This design was run with a modified .lib file in place of the original IHP SG13G2 PDK's. Gate delays, capacitances and power were changed (see the excerpt below), so these are not the results of the original IHP SG13G2. The PDK's .lef, .gds and wire RC files are unchanged.

`config.mk`:
```
export PLATFORM = ihp-sg13g2
export DESIGN_NAME = instruction_fetch_mod
export DESIGN_NICKNAME = d
export VERILOG_FILES = /design/src/rtl/instruction_fetch_mod.sv
export SDC_FILE = /design/constraint.sdc
export NUM_CORES = 1
export LEC_CHECK = 0
export BUFFER_PORTS_ARGS = -buffer_cell sg13g2_buf_4
export CAP_MARGIN = 20
export CORE_MARGIN = 17
export CORE_UTILIZATION = 27
export CTS_BUF_LIST = sg13g2_buf_4
export DETAILED_ROUTE_END_ITERATION = 8
export GPL_TIMING_DRIVEN = 0
export HOLD_SLACK_MARGIN = 0.1
export LIB_FILES = /design/modified/sg13g2_stdcell_typ_1p20V_25C.lib
export PLACE_DENSITY_LB_ADDON = 0.25
export SLEW_MARGIN = 40
export SYNTH_ARGS = -nofsm -noshare
export SYNTH_HDL_FRONTEND = slang
export SYNTH_SLANG_ARGS = --single-unit
```
`constraint.sdc`:
```
create_clock -name clk -period 2.79 [get_ports clk]
set_input_delay 0.558 -clock clk [delete_from_list [all_inputs] [get_ports clk]]
set_output_delay 0.558 -clock clk [all_outputs]
set_load 0.05 [all_outputs]
```
`src/rtl/instruction_fetch_mod.sv`:
```
// Instruction fetch stage: PC register, memory address drive and IF/ID pipeline register.
// Optional macro FETCH_MISALIGN_TRAP_EN rejects misaligned redirect targets and pulses misalign_o.
module instruction_fetch_mod #(
  parameter int unsigned N        = 10,
  parameter int unsigned RESET_PC = 0
) (
  input  logic         clk,
  input  logic         rst,
  input  logic         stall_i,
  input  logic         flush_i,
  input  logic         branch_taken_i,
  input  logic [N-1:0] branch_target_i,
  input  logic [31:0]  read_data_i,
  output logic [N-1:0] address_o,
  output logic [31:0]  instr_o,
  output logic [N-1:0] pc_o,
  output logic [N-1:0] pc_plus4_o,
  output logic         valid_o,
  output logic         misalign_o
);

  localparam int unsigned IW = 32;

  logic [N-1:0]  pc_q, pc_d;
  logic [IW-1:0] instr_q, instr_d;
  logic [N-1:0]  pc_id_q, pc_id_d;
  logic [N-1:0]  pc_plus4_q, pc_plus4_d;
  logic          valid_q, valid_d;
  logic          misalign_q, misalign_d;
  logic [N-1:0]  pc_inc;

  // Carry out of the increment is dropped so the PC wraps modulo 2^N.
  assign pc_inc = pc_q + N'(4);

  // Next-state selection: branch > flush > stall > normal fetch.
  always_comb begin
    pc_d       = pc_q;
    instr_d    = instr_q;
    pc_id_d    = pc_id_q;
    pc_plus4_d = pc_plus4_q;
    valid_d    = valid_q;
    misalign_d = 1'b0;
    if (branch_taken_i) begin
      instr_d    = '0;
      pc_id_d    = '0;
      pc_plus4_d = '0;
      valid_d    = 1'b0;
`ifdef FETCH_MISALIGN_TRAP_EN
      if (branch_target_i[1:0] != 2'b00) begin
        misalign_d = 1'b1;
      end else begin
        pc_d = branch_target_i;
      end
`else
      pc_d = branch_target_i & ~N'(3);
`endif
    end else if (flush_i) begin
      instr_d    = '0;
      pc_id_d    = '0;
      pc_plus4_d = '0;
      valid_d    = 1'b0;
      if (!stall_i) begin
        pc_d = pc_inc;
      end
    end else if (!stall_i) begin
      instr_d    = read_data_i;
      pc_id_d    = pc_q;
      pc_plus4_d = pc_inc;
      valid_d    = 1'b1;
      pc_d       = pc_inc;
    end
  end

  always_ff @(posedge clk) begin
    if (rst) begin
      pc_q       <= N'(RESET_PC);
      instr_q    <= '0;
      pc_id_q    <= '0;
      pc_plus4_q <= '0;
      valid_q    <= 1'b0;
      misalign_q <= 1'b0;
    end else begin
      pc_q       <= pc_d;
      instr_q    <= instr_d;
      pc_id_q    <= pc_id_d;
      pc_plus4_q <= pc_plus4_d;
      valid_q    <= valid_d;
      misalign_q <= misalign_d;
    end
  end

  assign address_o  = pc_q;
  assign instr_o    = instr_q;
  assign pc_o       = pc_id_q;
  assign pc_plus4_o = pc_plus4_q;
  assign valid_o    = valid_q;
  assign misalign_o = misalign_q;

endmodule

```
`ihp-sg13g2_excerpts/config.mk`:
```
# Some lines of ihp-sg13g2/config.mk
# A value set with ?= is a default, which the design's own settings replace.
export DONT_USE_CELLS += \
sg13g2_lgcp_1 \
sg13g2_sighold \
sg13g2_slgcp_1 \
sg13g2_dfrbp_2
export MIN_ROUTING_LAYER    ?= Metal2
export MAX_ROUTING_LAYER    ?= Metal5
```
`ihp-sg13g2_excerpts/tech.lef`:
```
# Some lines of ihp-sg13g2/lef/sg13g2_tech.lef
LAYER Metal2
  TYPE ROUTING ;
  DIRECTION VERTICAL ;
  PITCH 0.48 ;
  WIDTH 0.20 ;
END Metal2
LAYER Metal3
  TYPE ROUTING ;
  DIRECTION HORIZONTAL ;
  PITCH 0.42 ;
  WIDTH 0.20 ;
END Metal3
LAYER Metal4
  TYPE ROUTING ;
  DIRECTION VERTICAL ;
  PITCH 0.48 ;
  WIDTH 0.20 ;
END Metal4
LAYER Metal5
  TYPE ROUTING ;
  DIRECTION HORIZONTAL ;
  PITCH 0.42 ;
  WIDTH 0.20 ;
END Metal5
# Some lines of ihp-sg13g2/lef/sg13g2_stdcell.lef
SITE CoreSite
  CLASS CORE ;
  SIZE 0.48 BY 3.78 ;
END CoreSite
```
`ihp-sg13g2_excerpts/setRC.tcl`:
```
# Some lines of ihp-sg13g2/setRC.tcl
# kohm/um and pF/um, for estimates until the routed wires are extracted.
set_layer_rc -layer Metal2 -resistance 2.53519E-03 -capacitance 1.69121E-04
set_layer_rc -layer Metal3 -resistance 1.54329E-03 -capacitance 1.82832E-04
set_layer_rc -layer Metal4 -resistance 6.31424E-04 -capacitance 1.66454E-04
set_layer_rc -layer Metal5 -resistance 6.84051E-04 -capacitance 8.57431E-05
set_wire_rc -signal -resistance 2.07259E-03 -capacitance 1.73072E-04
set_wire_rc -clock -resistance 2.48603E-03 -capacitance 1.44812E-04
```
`ihp-sg13g2_excerpts/modified/cells.lib`:
```
/* Modified .lib (not the original IHP SG13G2 values) */
/* Excerpt of the modified library that the flow read. Cells: for some kinds of gate, the type with
   the most instances after synthesis of run 1. Some cells of the worst setup path after layout of
   run 1 are included. Delay tables are given for some arcs of that path, cut to the rows and
   columns near its slews and loads. Of an arc's conditions, only those that set its delay on the
   path are kept. Further tables are examples, with their first few index points only. Other cells,
   attributes and tables are omitted. */
/* /design/modified/sg13g2_stdcell_typ_1p20V_25C.lib (modified) */
library (sg13g2_stdcell_typ_1p20V_25C) {
  delay_model : table_lookup;
  capacitive_load_unit (1,pf);
  leakage_power_unit : "1pW";
  time_unit : "1ns";
  voltage_unit : "1V";
  nom_voltage : 1.2;
  power_lut_template (POWER_7x7ds1) {
    variable_1 : input_transition_time;
    variable_2 : total_output_net_capacitance;
  }
  lu_table_template (TIMING_DELAY_7x7ds1) {
    variable_1 : input_net_transition;
    variable_2 : total_output_net_capacitance;
  }
  power_lut_template (passive_POWER_7x1ds1) {
    variable_1 : input_transition_time;
  }
  cell (sg13g2_a21oi_1) {
    area : 9.072;
    cell_leakage_power : 98.4502;
    pin (Y) {
      direction : "output";
      function : "!((A1*A2)+B1)";
      max_capacitance : 0.3;
      timing () {
        related_pin : "A1";
        timing_sense : negative_unate;
        timing_type : combinational;
        cell_rise (TIMING_DELAY_7x7ds1) {
          index_1 ("0.0186, 0.0966");
          index_2 ("0.001, 0.0234, 0.039");
          values ( \
            "0.0492557, 0.187638, 0.282173", \
            "0.0762802, 0.22172, 0.3167" \
          );
        }
      }
      internal_power () {
        related_pin : "B1";
        rise_power (POWER_7x7ds1) {
          index_1 ("0.0186, 0.0966");
          index_2 ("0.001, 0.0234, 0.039");
          values ( \
            "0.00200635, 0.00240666, 0.00236973", \
            "0.00195317, 0.00218401, 0.00222698" \
          );
        }
      }
    }
    pin (A1) {
      direction : "input";
      capacitance : 0.00313448;
    }
    pin (A2) {
      direction : "input";
      capacitance : 0.00317147;
    }
    pin (B1) {
      direction : "input";
      capacitance : 0.00299342;
    }
  }
  cell (sg13g2_and4_2) {
    area : 16.3296;
    cell_leakage_power : 115.945;
    pin (X) {
      direction : "output";
      function : "(A*B*C*D)";
      max_capacitance : 0.6;
      timing () {
        related_pin : "B";
        timing_sense : positive_unate;
        timing_type : combinational;
        cell_rise (TIMING_DELAY_7x7ds1) {
          index_1 ("0.174, 0.3294");
          index_2 ("0.001, 0.0468");
          values ( \
            "0.419722, 0.617851", \
            "0.503737, 0.708008" \
          );
        }
      }
    }
    pin (A) {
      direction : "input";
      capacitance : 0.00216004;
    }
    pin (B) {
      direction : "input";
      capacitance : 0.00226825;
    }
    pin (C) {
      direction : "input";
      capacitance : 0.00226625;
    }
    pin (D) {
      direction : "input";
      capacitance : 0.00227236;
    }
  }
  cell (sg13g2_buf_1) {
    area : 7.2576;
    cell_leakage_power : 94.8726;
    pin (X) {
      direction : "output";
      function : "A";
      max_capacitance : 0.3;
      timing () {
        related_pin : "A";
        timing_sense : positive_unate;
        timing_type : combinational;
        cell_rise (TIMING_DELAY_7x7ds1) {
          index_1 ("0.0186, 0.0966");
          index_2 ("0.0234, 0.039, 0.0648, 0.108");
          values ( \
            "0.187963, 0.258992, 0.376235, 0.572079", \
            "0.243242, 0.314386, 0.431445, 0.627589" \
          );
        }
      }
    }
    pin (A) {
      direction : "input";
      capacitance : 0.00294241;
    }
  }
  cell (sg13g2_dfrbpq_1) {
    area : 48.9888;
    cell_leakage_power : 423.728;
    pin (Q) {
      direction : "output";
      function : "IQ";
      max_capacitance : 0.3;
      timing () {
        related_pin : "CLK";
        timing_sense : non_unate;
        timing_type : rising_edge;
        cell_rise (TIMING_DELAY_7x7ds1) {
          index_1 ("0.0186, 0.0966");
          index_2 ("0.001, 0.0234, 0.039");
          values ( \
            "0.250099, 0.35449, 0.423795", \
            "0.310213, 0.415523, 0.485014" \
          );
        }
      }
    }
    pin (CLK) {
      direction : "input";
      capacitance : 0.00310204;
      internal_power () {
        rise_power (passive_POWER_7x1ds1) {
          index_1 ("0.0186, 0.0966");
          values ( \
            "0.0106049, 0.0102341" \
          );
        }
      }
    }
    pin (D) {
      direction : "input";
      capacitance : 0.00158997;
    }
    pin (RESET_B) {
      direction : "input";
      capacitance : 0.00569706;
    }
    ff (IQ,IQN) {
      clear : "RESET_B'";
      clocked_on : "CLK";
      next_state : "D";
    }
  }
  cell (sg13g2_inv_1) {
    area : 5.4432;
    cell_leakage_power : 61.1131;
    pin (Y) {
      direction : "output";
      function : "!(A)";
      max_capacitance : 0.3;
      timing () {
        related_pin : "A";
        timing_sense : negative_unate;
        timing_type : combinational;
        cell_rise (TIMING_DELAY_7x7ds1) {
          index_1 ("0.0186, 0.0966");
          index_2 ("0.001, 0.0234");
          values ( \
            "0.0355769, 0.146872", \
            "0.0689118, 0.220366" \
          );
        }
      }
    }
    pin (A) {
      direction : "input";
      capacitance : 0.00375636;
    }
  }
  cell (sg13g2_nand2_1) {
    area : 7.2576;
    cell_leakage_power : 63.3716;
    pin (Y) {
      direction : "output";
      function : "!(A*B)";
      max_capacitance : 0.3;
      internal_power () {
        related_pin : "B";
        rise_power (POWER_7x7ds1) {
          index_1 ("0.0186, 0.0966, 0.174");
          index_2 ("0.001, 0.0234");
          values ( \
            "0.00136189, 0.00146489", \
            "0.00125538, 0.00136985", \
            "0.0013366, 0.0013268" \
          );
        }
      }
    }
    pin (A) {
      direction : "input";
      capacitance : 0.00259734;
    }
    pin (B) {
      direction : "input";
      capacitance : 0.00268031;
    }
  }
  cell (sg13g2_nand4_1) {
    area : 10.8864;
    pin (Y) {
      direction : "output";
      function : "!(A*B*C*D)";
      max_capacitance : 0.3;
      timing () {
        related_pin : "D";
        timing_sense : negative_unate;
        timing_type : combinational;
        cell_fall (TIMING_DELAY_7x7ds1) {
          index_1 ("0.0966, 0.174, 0.3294");
          index_2 ("0.001, 0.0234");
          values ( \
            "0.119673, 0.318984", \
            "0.13915, 0.34478", \
            "0.167739, 0.389417" \
          );
        }
      }
    }
    pin (A) {
      direction : "input";
      capacitance : 0.00258393;
    }
    pin (B) {
      direction : "input";
      capacitance : 0.00270931;
    }
    pin (C) {
      direction : "input";
      capacitance : 0.00272616;
    }
    pin (D) {
      direction : "input";
      capacitance : 0.00269941;
    }
  }
  cell (sg13g2_nor3_1) {
    area : 9.072;
    cell_leakage_power : 86.5265;
    pin (Y) {
      direction : "output";
      function : "!(A+B+C)";
      max_capacitance : 0.3;
      timing () {
        related_pin : "A";
        timing_sense : negative_unate;
        timing_type : combinational;
        cell_rise (TIMING_DELAY_7x7ds1) {
          index_1 ("0.0186, 0.0966, 0.174");
          index_2 ("0.001, 0.0234, 0.039");
          values ( \
            "0.0890493, 0.319698, 0.478085", \
            "0.118714, 0.351461, 0.510344", \
            "0.13673, 0.376632, 0.535763" \
          );
        }
      }
    }
    pin (A) {
      direction : "input";
      capacitance : 0.00340241;
    }
    pin (B) {
      direction : "input";
      capacitance : 0.00341515;
    }
    pin (C) {
      direction : "input";
      capacitance : 0.0032756;
    }
  }
  cell (sg13g2_o21ai_1) {
    area : 9.072;
    cell_leakage_power : 60.7872;
    pin (Y) {
      direction : "output";
      function : "!((A1+A2)*B1)";
      max_capacitance : 0.3;
      timing () {
        related_pin : "A1";
        timing_sense : negative_unate;
        timing_type : combinational;
        cell_rise (TIMING_DELAY_7x7ds1) {
          index_1 ("0.174, 0.3294, 0.6408");
          index_2 ("0.001, 0.0234");
          values ( \
            "0.128689, 0.320654", \
            "0.158403, 0.378009", \
            "0.20008, 0.473507" \
          );
        }
      }
    }
    pin (A1) {
      direction : "input";
      capacitance : 0.00394471;
    }
    pin (A2) {
      direction : "input";
      capacitance : 0.0039085;
    }
    pin (B1) {
      direction : "input";
      capacitance : 0.00375527;
    }
  }
  cell (sg13g2_or3_1) {
    area : 12.7008;
    cell_leakage_power : 70.7153;
    pin (X) {
      direction : "output";
      function : "(A+B+C)";
      max_capacitance : 0.3;
      timing () {
        related_pin : "A";
        timing_sense : positive_unate;
        timing_type : combinational;
        cell_rise (TIMING_DELAY_7x7ds1) {
          index_1 ("0.0186, 0.0966");
          index_2 ("0.001, 0.0234");
          values ( \
            "0.0716576, 0.146739", \
            "0.117041, 0.192559" \
          );
        }
      }
    }
    pin (A) {
      direction : "input";
      capacitance : 0.00290554;
    }
    pin (B) {
      direction : "input";
      capacitance : 0.00283095;
    }
    pin (C) {
      direction : "input";
      capacitance : 0.00269145;
    }
  }
  cell (sg13g2_tiehi) {
    area : 7.2576;
    cell_leakage_power : 41.8076;
    pin (L_HI) {
      direction : "output";
      function : "1";
    }
  }
  cell (sg13g2_xnor2_1) {
    area : 14.5152;
    cell_leakage_power : 114.913;
    pin (Y) {
      direction : "output";
      function : "!(A^B)";
      max_capacitance : 0.3;
    }
    pin (A) {
      direction : "input";
      capacitance : 0.00770185;
    }
    pin (B) {
      direction : "input";
      capacitance : 0.00697098;
    }
  }
  cell (sg13g2_xor2_1) {
    area : 14.5152;
    pin (X) {
      direction : "output";
      function : "(A^B)";
      max_capacitance : 0.3;
      timing () {
        related_pin : "B";
        timing_sense : positive_unate;
        timing_type : combinational;
        when : "!A";
        cell_fall (TIMING_DELAY_7x7ds1) {
          index_1 ("0.174, 0.3294, 0.6408");
          index_2 ("0.001, 0.0234");
          values ( \
            "0.224167, 0.331561", \
            "0.274793, 0.387428", \
            "0.341482, 0.465575" \
          );
        }
      }
    }
    pin (A) {
      direction : "input";
      capacitance : 0.00787102;
    }
    pin (B) {
      direction : "input";
      capacitance : 0.00703579;
    }
  }
}
```
Results with the modified .lib:
After elaboration in Yosys (flattened, before gate mapping)
Cells that the tools add are included.

Word-level logic and storage cells: 12. Input bits: 47. Bits in registers: 63. Output and inout port bits: 64.

Reductions and logical operators: 2. Multiplexer cells: 2. Add/subtract/negate cells: 1. Equal/unequal tests: 1.

Operators with widths (number): $mux 10 (2); $add 10x3->10 const B (1); $reduce_or 3->1 (1); $ne 2x1->1 const B (1); $reduce_or 2->1 (1).

Logic depth before layout (Yosys ltp)
Gate-level depths: netlist of run 1.

Depth in word-level cells: 3. Gate-level depth with buffers: 5. Depth with buffers taken out: 4.

Worst setup path after synthesis of run 1
No wires, ideal clock.

Path type: register to register. Start: register pc_q[3] (netlist: address_o[3]). End: register pc_q[9] (netlist: address_o[9]). Buffers on the path: 0. Period minus slack after synthesis: 2.059 ns. Setup slack: 0.731 ns. Arrival: 1.843 ns. Cell stages (with the launch flop): 5. Data required time: 2.574 ns. Library setup time: 0.216 ns. Cells stage by stage: dfrbpq_1 -> and4_2 -> nand4_1 -> xor2_1 -> o21ai_1.

Cells in the longest elaborated chain, start to end: 3.

RTL lines: start: declaration (RTL line 24) `logic [N-1:0] pc_q, pc_d;`; start signal: assignment (RTL line 76) `pc_q <= N'(RESET_PC);`; start signal: assignment (RTL line 83) `pc_q <= pc_d;`; $add 10x3->10 (RTL line 33) `assign pc_inc = pc_q + N'(4);`; $mux 10 (RTL line 62, 65); $mux 10 (RTL line 43) `if (branch_taken_i) begin`.

Every way passes these cells. The select of a mux whose other input is x is not followed. A chain may end at the register's enable or synchronous reset.

Final worst setup path of run 1
Same ends and word-level chain as after synthesis.

Cells and area after synthesis of run 1, for the excerpt's cell types
Instances and area: nand2_1 (number 90, area 653.2 µm²); dfrbpq_1 (number 57, area 2792.4 µm²); a21oi_1 (number 55, area 499.0 µm²); buf_1 (number 23, area 166.9 µm²); o21ai_1 (number 10, area 90.7 µm²); xnor2_1 (number 6, area 87.1 µm²); xor2_1 (number 6, area 87.1 µm²); nor3_1 (number 6, area 54.4 µm²); inv_1 (number 5, area 27.2 µm²); and4_2 (number 1, area 16.3 µm²); or3_1 (number 1, area 12.7 µm²); nand4_1 (number 1, area 10.9 µm²); tiehi (number 1, area 7.3 µm²); types not in the excerpt (8) (number 15, area 134.3 µm²); total (number 277, area 4639.4 µm²).

Worst setup path after layout of run 1, arc by arc
Extracted parasitics: loads include the wires, and delays are computed at the effective capacitance, not at the whole load.

Path type: register to register. Clock arrival at the launching flip-flop: 0.5344 ns.

Arcs: dfrbpq_1 (pins CLK to Q, transitions rise to rise, input wire delay 0.0000 ns, input slew 0.0743 ns, load capacitance 0.0126 pF, cell delay 0.3472 ns, output arrival 0.8816 ns); buf_1 (pins A to X, transitions rise to rise, input wire delay 0.0001 ns, input slew 0.0958 ns, load capacitance 0.0413 pF, cell delay 0.3239 ns, output arrival 1.2056 ns); and4_2 (pins B to X, transitions rise to rise, input wire delay 0.0004 ns, input slew 0.2823 ns, load capacitance 0.0203 pF, cell delay 0.5636 ns, output arrival 1.7696 ns); nand4_1 (pins D to Y, transitions rise to fall, input wire delay 0.0003 ns, input slew 0.1546 ns, load capacitance 0.0080 pF, cell delay 0.1984 ns, output arrival 1.9684 ns); xor2_1 (pins B to X, transitions fall to fall, input wire delay 0.0001 ns, input slew 0.1783 ns, load capacitance 0.0120 pF, cell delay 0.2785 ns, output arrival 2.2470 ns); o21ai_1 (pins A1 to Y, transitions fall to rise, input wire delay 0.0001 ns, input slew 0.1854 ns, load capacitance 0.0018 pF, cell delay 0.1374 ns, output arrival 2.3844 ns).

Arrival: 2.3844 ns. Data required time: 3.1266 ns. Setup slack: 0.7422 ns.

Results with the modified .lib:
==> results of run 1 <==
[metal layers]
| layer | vias up | wire length, um |
|---|---|---|
| Metal4 | 0 | 14 |
| Metal1 | 1286 | - |
| Metal3 | 4 | 5200 |
| Metal2 | 962 | 6163 |
| Metal5 | - | 0 |
[through the flow]
stage	worst slack, ns	util	power (mW)
2_1_floorplan	0.7313	-	1.189
3_3_place_gp	0.7803	0.3907	1.246
3_5_place_dp	0.3801	0.3976	1.251
4_1_cts	0.7336	0.4146	1.606
5_1_grt	0.5958	0.4146	1.660
6_report	0.7422	0.4146	1.585
[registers in the layout, summed over array words and instances, names as in the netlist]
name / cells
pc_plus4_o: 8
instr_o: 32
address_o: 8
pc_o: 8
valid_o: 1
[layout make-up]
| cell class | count | area share |
|---|---|---|
| repair buffers | 117 | 0.2274 |
| plain buffers | 23 | 0.02400 |
| clock inverters | 7 | 0.005477 |
| multi-input cells | 190 | 0.2355 |
| inverters | 5 | 0.003912 |
| flip-flops and latches | 57 | 0.4014 |
| tie cells | 64 | 0.06677 |
| clock buffers | 17 | 0.03547 |
[cell families (layout without fill, tap and decap cells)]
kind of cell / after synthesis / after routing / share of synthesized area
DFF: 57 / 57 / 0.6019
buffers and inverters: 28 / 169 / 0.04185
and+or+nand+nor: 112 / 112 / 0.1858
xor gates and xnor gates: 12 / 12 / 0.03754
other: 2 / 64 / 0.003129
AOI/OAI and AO/OA: 66 / 66 / 0.1298
[path summary, 6_finish.rpt]
| kind | startpoint | to | slack (ns) | cells past startpoint |
|---|---|---|---|---|
| worst max-delay path | address_o[3] | address_o[9] | 0.74 | 5 |
| worst min-delay path | branch_target_i[4] | address_o[4] | 0.25 | 3 |
| worst max register to register | address_o[3] | address_o[9] | 0.74 | 5 |
| worst min register to register | instr_o[5] | instr_o[5] | 0.47 | 2 |
[placed cells by master (no fill, tap or decap)]
cell,netlist,final
nand2b_1,1,1
nand2_1,90,90
buf_1,23,39
xnor2_1,6,6
tiehi,1,57
tielo,1,7
nand3b_1,1,1
inv_1,5,12
or3_1,1,1
a21o_1,1,1
buf_4,0,118
and4_2,1,1
nor2b_1,2,2
or2_1,1,1
dfrbpq_1,57,57
o21ai_1,10,10
nand4_1,1,1
nor3_1,6,6
nand3_1,4,4
nor2_1,4,4
a21oi_1,55,55
xor2_1,6,6
[power breakdown]
group / internal (mW) / switching (mW) / total, mW
combinational: 0.0402 / 0.102 / 0.143
clock: 0.127 / 0.231 / 0.358
sequential: 1.07 / 0.0138 / 1.08
total: 1.24 / 0.347 / 1.58
[worst register-to-register path, stage delays in order (launching register included)]
cell	delay [ns]
dfrbpq_1	0.35
buf_1	0.32
and4_2	0.56
nand4_1	0.20
xor2_1	0.28
o21ai_1	0.14
==> results.sh, run 1 <==
export IMPL_endpoint_kind="register"
export IMPL_n_tap_cell=0
export IMPL_grt_overflow=0
export IMPL_routed_wl_um=11380
export IMPL_rsz0062_at_grt="false"
export IMPL_synth_avg_cell_area_um2=16.75
export IMPL_rows=34
export IMPL_post_drt_via_cell_ratio=4.692
export IMPL_finalMaxSlewViolations=0
export IMPL_fin_tns_setup_ns=0
export IMPL_track_usage=0.06025
export IMPL_fmaxAchievable_mhz=488.3
export IMPL_cts_tree="built"
export IMPL_nFillCells=1073
export IMPL_wl_per_cell_um=23.70
export IMPL_grtUsagemetal4=0
export IMPL_max_slew_margin=0.8526
export IMPL_cts_resized=0
export IMPL_clock_skew_ns=0.008596
export IMPL_detail_route_antenna_nets=0
export IMPL_synth_top_area_cell="dfrbpq_1"
export IMPL_required_ns=3.13
export IMPL_crit_buf_inv=1
export IMPL_ios=111
export IMPL_diodes=0
export IMPL_vias=2252
export IMPL_drtPass1Iterations=4
export IMPL_start_kind="register"
export IMPL_hp_class="in2reg"
export IMPL_outcome="finished, violations left"
export IMPL_leakagePower_nw=476.9
export IMPL_fin_crit_ns=2.048
export IMPL_grt_max_degree=17
export IMPL_drc=0
export IMPL_synthMostInstantiatedCell="nand2_1"
export IMPL_ff_latch_area_um2=2792
export IMPL_ctsRootBufferMaster="buf_4"
export IMPL_grt_use_metal2=0.1507
export IMPL_grt_pass1_vias=2531
export IMPL_instances_no_fill=480
export IMPL_yosysSeqAreaShare=0.6019
export IMPL_dieArea_um2=27250
export IMPL_final_hold_violation_count=0
export IMPL_drt_initial_drc_count=80
export IMPL_cts_setup_buffers=0
export IMPL_worst_ep_arrival_time_ns=2.38
export IMPL_clk_latency_ns=0.54
export IMPL_clk_pin_slew_ns=0.08
export IMPL_dp_cells=456
export IMPL_io_buffer_count=101
export IMPL_ys_flop_type="dfrbpq_1"
export IMPL_crit_path_max_fanout=8
export IMPL_core_um2=16780
export IMPL_die_w_um=165.1
export IMPL_finalInstanceArea_um2=6956
export IMPL_yosysTopAreaCellShare=0.6019
export IMPL_multi_input_area_um2=1638
export IMPL_die_h_um=165.1
export IMPL_ys_top_cells_by_area="dfrbpq_1 60%, nand2_1 14%, a21oi_1 11%"
export IMPL_hpwl_um=9171
export IMPL_synthToLayoutAreaGrowth_pct=49.94
export IMPL_p_per_area_nw_per_um2=227.8
export IMPL_drive_gt1_frac=0.2479
export IMPL_synth_area_um2=4639
export IMPL_grt_pass1_wl_um=17480
export IMPL_place_area_um2=6672
export IMPL_tightestPinTransition_ns=0.3695
export IMPL_top_usage_layer="Metal2"
export IMPL_violations="fanout limit"
export IMPL_gp_congestion=0.4983
export IMPL_finalSetupViolCount=0
export IMPL_hold_ws_ns=0.2490
export IMPL_clockBufferDepth=2
export IMPL_initial_core_util=0.2765
export IMPL_path_class="reg2reg"
export IMPL_grtUsagemetal3=0.09628
export IMPL_fin_crit_sh=0.7340
export IMPL_synthTopCellsByCount="90 x nand2_1, 57 x dfrbpq_1, 55 x a21oi_1, 23 x buf_1, 10 x o21ai_1"
export IMPL_slowest_stage="and4_2"
export IMPL_cap_violations=0
export IMPL_yosysWarnings=1
export IMPL_cts_hold_buf=0
export IMPL_synth_seq_cells=57
export IMPL_crit_family="simple AND/OR/NAND/NOR gates"
export IMPL_htreeDepth=4
export IMPL_finalNetCount=522
export IMPL_cts_sinks=57
export IMPL_yosysUniqueCellTypes=21
export IMPL_max_vdd_ir_drop_mv=3.937
export IMPL_numCtsBuffers=17
export IMPL_path_cells="buf_1, and4_2, nand4_1, xor2_1, o21ai_1"
export IMPL_antenna_found_initial=0
export IMPL_drv_fanout=1
export IMPL_syn_inst=277
export IMPL_max_stage_delay_ns=0.56
Note: power is estimated with default switching activity, not from simulation.
==> inputs of run 2 (changes only) <==
==> constraint.sdc (replaced) <==
create_clock -name clk -period 1.85 [get_ports clk]
set_input_delay 0.37 -clock clk [delete_from_list [all_inputs] [get_ports clk]]
set_output_delay 0.37 -clock clk [all_outputs]
set_load 0.05 [all_outputs]
Results with the modified .lib:
==> run 2 against run 1 <==
  * The run still ends with fanout limit unresolved
  * Sequential share of layout area is 3.9 points lower
  * Clock power grew 59%
  * Sequential power increased by 52%
  * Count of clock-buffer cells in the layout unchanged
  * Wire length is 5.1% higher
  * Non-clock buffer count rose by 44
==> results.sh, run 2 (synthesis results as in run 1) <==
export IMPL_gp_congestion=0.5006
export IMPL_post_drt_via_cell_ratio=4.600
export IMPL_fin_crit_sh=0.9381
export IMPL_max_vdd_ir_drop_mv=3.524
export IMPL_routed_wl_um=11960
export IMPL_p_per_area_nw_per_um2=318.6
export IMPL_track_usage=0.06148
export IMPL_finalInstanceArea_um2=7726
export IMPL_finalMaxSlewViolations=0
export IMPL_rows=34
export IMPL_worst_ep_arrival_time_ns=2.06
export IMPL_start_kind="register"
export IMPL_htreeDepth=4
export IMPL_initial_core_util=0.2765
export IMPL_drive_gt1_frac=0.2350
export IMPL_max_slew_margin=0.8485
export IMPL_numCtsBuffers=17
export IMPL_clk_pin_slew_ns=0.07
export IMPL_diodes=0
export IMPL_n_tap_cell=0
export IMPL_final_hold_violation_count=0
export IMPL_largest_reg_flops=32
export IMPL_leakagePower_nw=453.5
export IMPL_detail_route_antenna_nets=0
export IMPL_io_buffer_count=101
export IMPL_vias=2447
export IMPL_core_um2=16780
export IMPL_drtPass1Iterations=4
export IMPL_required_ns=2.17
export IMPL_tightestPinTransition_ns=0.3800
export IMPL_clock_skew_ns=0.009479
export IMPL_drc=0
export IMPL_clk_latency_ns=0.53
export IMPL_place_area_um2=6679
export IMPL_cts_tree="built"
export IMPL_clockBufferDepth=2
export IMPL_finalSetupViolCount=0
export IMPL_synthToLayoutAreaGrowth_pct=66.52
export IMPL_wl_per_cell_um=22.47
export IMPL_violations="fanout limit"
export IMPL_grt_pass1_vias=2672
export IMPL_die_h_um=165.1
export IMPL_path_class="reg2reg"
export IMPL_instances_no_fill=532
export IMPL_outcome="finished, violations left"
export IMPL_hpwl_um=9251
export IMPL_dieArea_um2=27250
export IMPL_fin_crit_ns=1.735
export IMPL_fmaxAchievable_mhz=576.2
export IMPL_antenna_found_initial=0
export IMPL_hold_ws_ns=0.1574
export IMPL_hp_class="in2reg"
export IMPL_final_common_cell="buf_4"
export IMPL_layout_common_cells="119 x buf_4, 90 x nand2_1, 57 x tiehi"
export IMPL_crit_path_max_fanout=8
export IMPL_worstRegToRegCells=5
export IMPL_ctsRootBufferMaster="buf_4"
export IMPL_finalNetCount=566
export IMPL_cts_sinks=57
export IMPL_hold_depth=3
export IMPL_rsz0062_at_grt="false"
export IMPL_cap_violations=0
export IMPL_grt_overflow=0
export IMPL_dp_cells=456
export IMPL_grt_max_degree=17
export IMPL_grt_pass1_wl_um=18090
export IMPL_nFillCells=1040
export IMPL_drt_initial_drc_count=96
export IMPL_drv_fanout=1
export IMPL_ios=111
export IMPL_endpoint_kind="register"
export IMPL_die_w_um=165.1
run 2: worst paths after layout:
kind / from / to / slack, ns
worst max-delay path: address_o[3] / address_o[9] / 0.11
worst min-delay path: rst / address_o[9] / 0.16
worst max register to register: address_o[3] / address_o[9] / 0.11
worst min register to register: instr_o[18] / instr_o[18] / 0.47
run 2: worst max-delay path: stages, from the launching register on:
cell,delay (ns)
dfrbpq_2,0.34
buf_4,0.22
and4_2,0.41
nand4_1,0.19
xor2_1,0.25
o21ai_1,0.13
run 2: cell type report:
cell class	instances	area, um2	area share
tie cells	64	464.5	0.06012
repair buffers	161	2299	0.2976
multi-input cells	190	1638	0.2121
plain buffers	23	166.9	0.02161
clock buffers	17	246.8	0.03194
inverters	5	27.22	0.003523
flip-flops and latches	57	2801	0.3626
clock inverters	15	81.65	0.01057
run 2: layer usage:
metal,vias to the layer above,track usage,wire length (um)
Metal1,1377,-,-
Metal2,1055,0.1534,6557
Metal3,15,0.09851,5312
Metal4,0,0,85
Metal5,-,0,0
run 2: metrics by stage:
stage	setup TNS [ns]	total power, mW	util	worst slack, ns
final	0	2.461	0.4604	0.1146
after global routing	0	2.578	0.4604	0.02920
after CTS	0	2.497	0.4591	0.05256
after detailed placement	-9.991	1.890	0.3980	-0.3645
after global placement	0	1.880	0.3911	0.03468
after floorplan	0	1.795	-	0.06468
run 2: where the power goes:
| part | switching [mW] | total, mW | internal, mW |
|---|---|---|---|
| clock | 0.368 | 0.570 | 0.201 |
| combinational | 0.167 | 0.254 | 0.0872 |
| sequential | 0.0214 | 1.64 | 1.62 |
| total | 0.556 | 2.46 | 1.90 |
run 2: repair_timing:
action                     in CTS  in global routing
hold endpoints to repair       39                  1
setup endpoints to repair       4                  2
hold buffers                   42                  1
gates resized for setup         2                  1
setup buffers                   1                  0
pin swaps                       1                  0
==> inputs of run 3 (changes only) <==
--- a/config.mk
+++ b/config.mk
@@ -9,12 +9,13 @@
 export CAP_MARGIN = 20
 export CORE_MARGIN = 17
 export CORE_UTILIZATION = 27
-export CTS_BUF_LIST = sg13g2_buf_4
+export CTS_BUF_LIST = sg13g2_buf_2 sg13g2_buf_4 sg13g2_buf_8
 export DETAILED_ROUTE_END_ITERATION = 8
 export GPL_TIMING_DRIVEN = 0
 export HOLD_SLACK_MARGIN = 0.1
 export LIB_FILES = /design/modified/sg13g2_stdcell_typ_1p20V_25C.lib
 export PLACE_DENSITY_LB_ADDON = 0.25
+export REMOVE_ABC_BUFFERS = 1
 export SLEW_MARGIN = 40
 export SYNTH_ARGS = -nofsm -noshare
 export SYNTH_HDL_FRONTEND = slang
Results with the modified .lib:
==> run 3 against run 2 <==
  * The flow still finishes with violations (fanout limit)
  * Cell area rose by 2.2%
  * Die area did not move
  * Worst hold slack got worse by 0.022 ns
  * Sequential share of layout area fell by 0.78 points
  * Highest routed layer unchanged
==> results.sh, run 3 (synthesis results as in run 1) <==
export IMPL_outcome="finished, violations left"
export IMPL_violations="fanout limit"
export IMPL_drc=0
export IMPL_r2r_slack_ns=0.10
export IMPL_dieArea_um2=27250
export IMPL_crit_buf_inv=1
export IMPL_vias=2416
export IMPL_crit_family="flip-flops"
export IMPL_clk_pin_slew_ns=0.07
export IMPL_leakagePower_nw=460.6
export IMPL_endpoint_kind="output pin"
export IMPL_clkPwrFrac=0.306
export IMPL_cap_violations=0
export IMPL_comb_power_share=0.094
export IMPL_clockBufferDepth=2
export IMPL_nFillCells=986
export IMPL_io_buffer_count=101
export IMPL_worst_ep_arrival_time_ns=1.39
export IMPL_htreeDepth=4
export IMPL_clk_latency_ns=0.65
export IMPL_tightestPinTransition_ns=0.5115
export IMPL_drt_initial_drc_count=63
export IMPL_finalNetCount=557
export IMPL_hold_ws_ns=0.1349
export IMPL_grt_overflow=0
export IMPL_cts_tree="built"
export IMPL_start_kind="register"
export IMPL_clock_skew_ns=0.003371
export IMPL_numCtsBuffers=17
export IMPL_cts_sinks=57
export IMPL_hp_class="in2reg"
export IMPL_fin_crit_ns=1.757
export IMPL_grt_use_metal2=0.1497
export IMPL_rr_endpoint="address_o[9]"
export IMPL_path_cells="buf_8"
export IMPL_detail_route_antenna_nets=0
export IMPL_gp_congestion=0.5223
export IMPL_swShare=0.2250
export IMPL_grtUsagemetal3=0.09642
export IMPL_intPower_mw=2.119
export IMPL_worstHoldStart="rst"
export IMPL_grt_max_degree=17
export IMPL_diodes=0
export IMPL_die_h_um=165.1
export IMPL_grt_pass1_wl_um=17580
export IMPL_instances_no_fill=515
export IMPL_drv_fanout=1
export IMPL_ctsRootBufferMaster="buf_4"
export IMPL_antenna_found_initial=0
export IMPL_synthToLayoutAreaGrowth_pct=70.20
export IMPL_hpwl_um=8814
export IMPL_top_usage_layer="Metal2"
export IMPL_max_stage_delay_ns=0.47
export IMPL_drtPass1Iterations=4
export IMPL_finalMaxSlewViolations=0
export IMPL_post_drt_via_cell_ratio=4.691
export IMPL_max_vdd_ir_drop_mv=4.966
export IMPL_fin_crit_sh=0.9499
export IMPL_layout_common_cells="99 x buf_4, 90 x nand2_1, 57 x tiehi"
export IMPL_rows=34
export IMPL_path_class="reg2out"
export IMPL_fmaxAchievable_mhz=569.0
export IMPL_worstReg2RegStart="address_o[3]"
export IMPL_routed_wl_um=11670
export IMPL_track_usage=0.06007
export IMPL_wl_per_cell_um=22.65
export IMPL_min_to="pc_plus4_o[8]"
export IMPL_required_ns=1.48
export IMPL_n_tap_cell=0
export IMPL_initial_core_util=0.2765
export IMPL_dp_cells=445
export IMPL_p_sw_mw=0.6153
export IMPL_crit_path_max_fanout=5
export IMPL_die_w_um=165.1
export IMPL_largest_reg_flops=32
export IMPL_p_per_area_nw_per_um2=346.3
export IMPL_grtUsagemetal4=0
export IMPL_worstRegToRegCells=5
export IMPL_final_hold_violation_count=0
export IMPL_slowest_stage="dfrbpq_1"
export IMPL_finalSetupViolCount=0
export IMPL_ios=111
export IMPL_grt_pass1_vias=2629
export IMPL_power_mw=2.734
export IMPL_drive_gt1_frac=0.2738
export IMPL_rsz0062_at_grt="false"
export IMPL_hold_depth=4
export IMPL_core_um2=16780
export IMPL_final_common_cell="buf_4"
export IMPL_max_slew_margin=0.7960
export IMPL_seqPwrFrac=0.600
==> run 3: metrics by stage <==
step             util  cell area, um2  TNS, ns  setup WS (ns)
2_1_floorplan       -            4922  -0.4686        -0.2160
3_3_place_gp   0.3807            6389   -53.35         -1.197
3_5_place_dp   0.3928            6592   -47.44         -1.178
4_1_cts        0.4692            7873        0       0.007907
5_1_grt        0.4706            7896        0       0.005572
6_report       0.4706            7896        0        0.09267
==> run 3: worst max-delay path by stage <==
stage	endpoint	slack (ns)	startpoint	depth (start not counted)
final	address_o[8]	0.09	address_o[8]	1
after global placement	address_o[9]	-1.20	stall_i	4
after global routing	address_o[8]	0.006	address_o[8]	1
after detailed placement	pc_o[7]	-1.18	stall_i	10
after CTS	instr_o[10]	0.008	stall_i	9
after floorplan	address_o[9]	-0.22	address_o[3]	4
==> run 3: final cells by class <==
cell class,count,area [um2],share of cell area
sequential,57,2801,0.3548
timing repair buffer,175,2509,0.3178
multi-input combinational,190,1638,0.2075
tie,64,464.5,0.05882
clock buffer,24,455.4,0.05767
inverter,5,27.22,0.003447
==> run 3: layer usage <==
layer   up-vias  wire (um)
Metal2     1042       6471
Metal1     1362          -
Metal5        -          0
Metal3       12       5130
Metal4        0         65
==> run 3: what timing repair did <==
action / 4_1_cts / 5_1_grt
cloned: 0 / 0
pin swaps: 1 / 0
setup buffers: 1 / 0
gates resized for setup: 19 / 5
endpoints found under the setup margin: 50 / 26
hold buffers: 46 / 0
hold endpoints to repair: 43 / 0
==> run 3: power by group through the flow <==
stage / Sequential [mW] / Combinational [mW] / Clock, mW
global route: 1.64 / 0.283 / 0.938
detailed placement: 1.67 / 0.211 / 0
floorplan: 1.71 / 0.0728 / 0
global placement: 1.67 / 0.201 / 0
finish: 1.64 / 0.257 / 0.837
CTS: 1.64 / 0.255 / 0.870
==> run 3: tightest hold or removal path: stages <==
cell     delay [ns]
buf_4          0.12
nor3_1         0.13
o21ai_1        0.08
a21oi_1        0.04
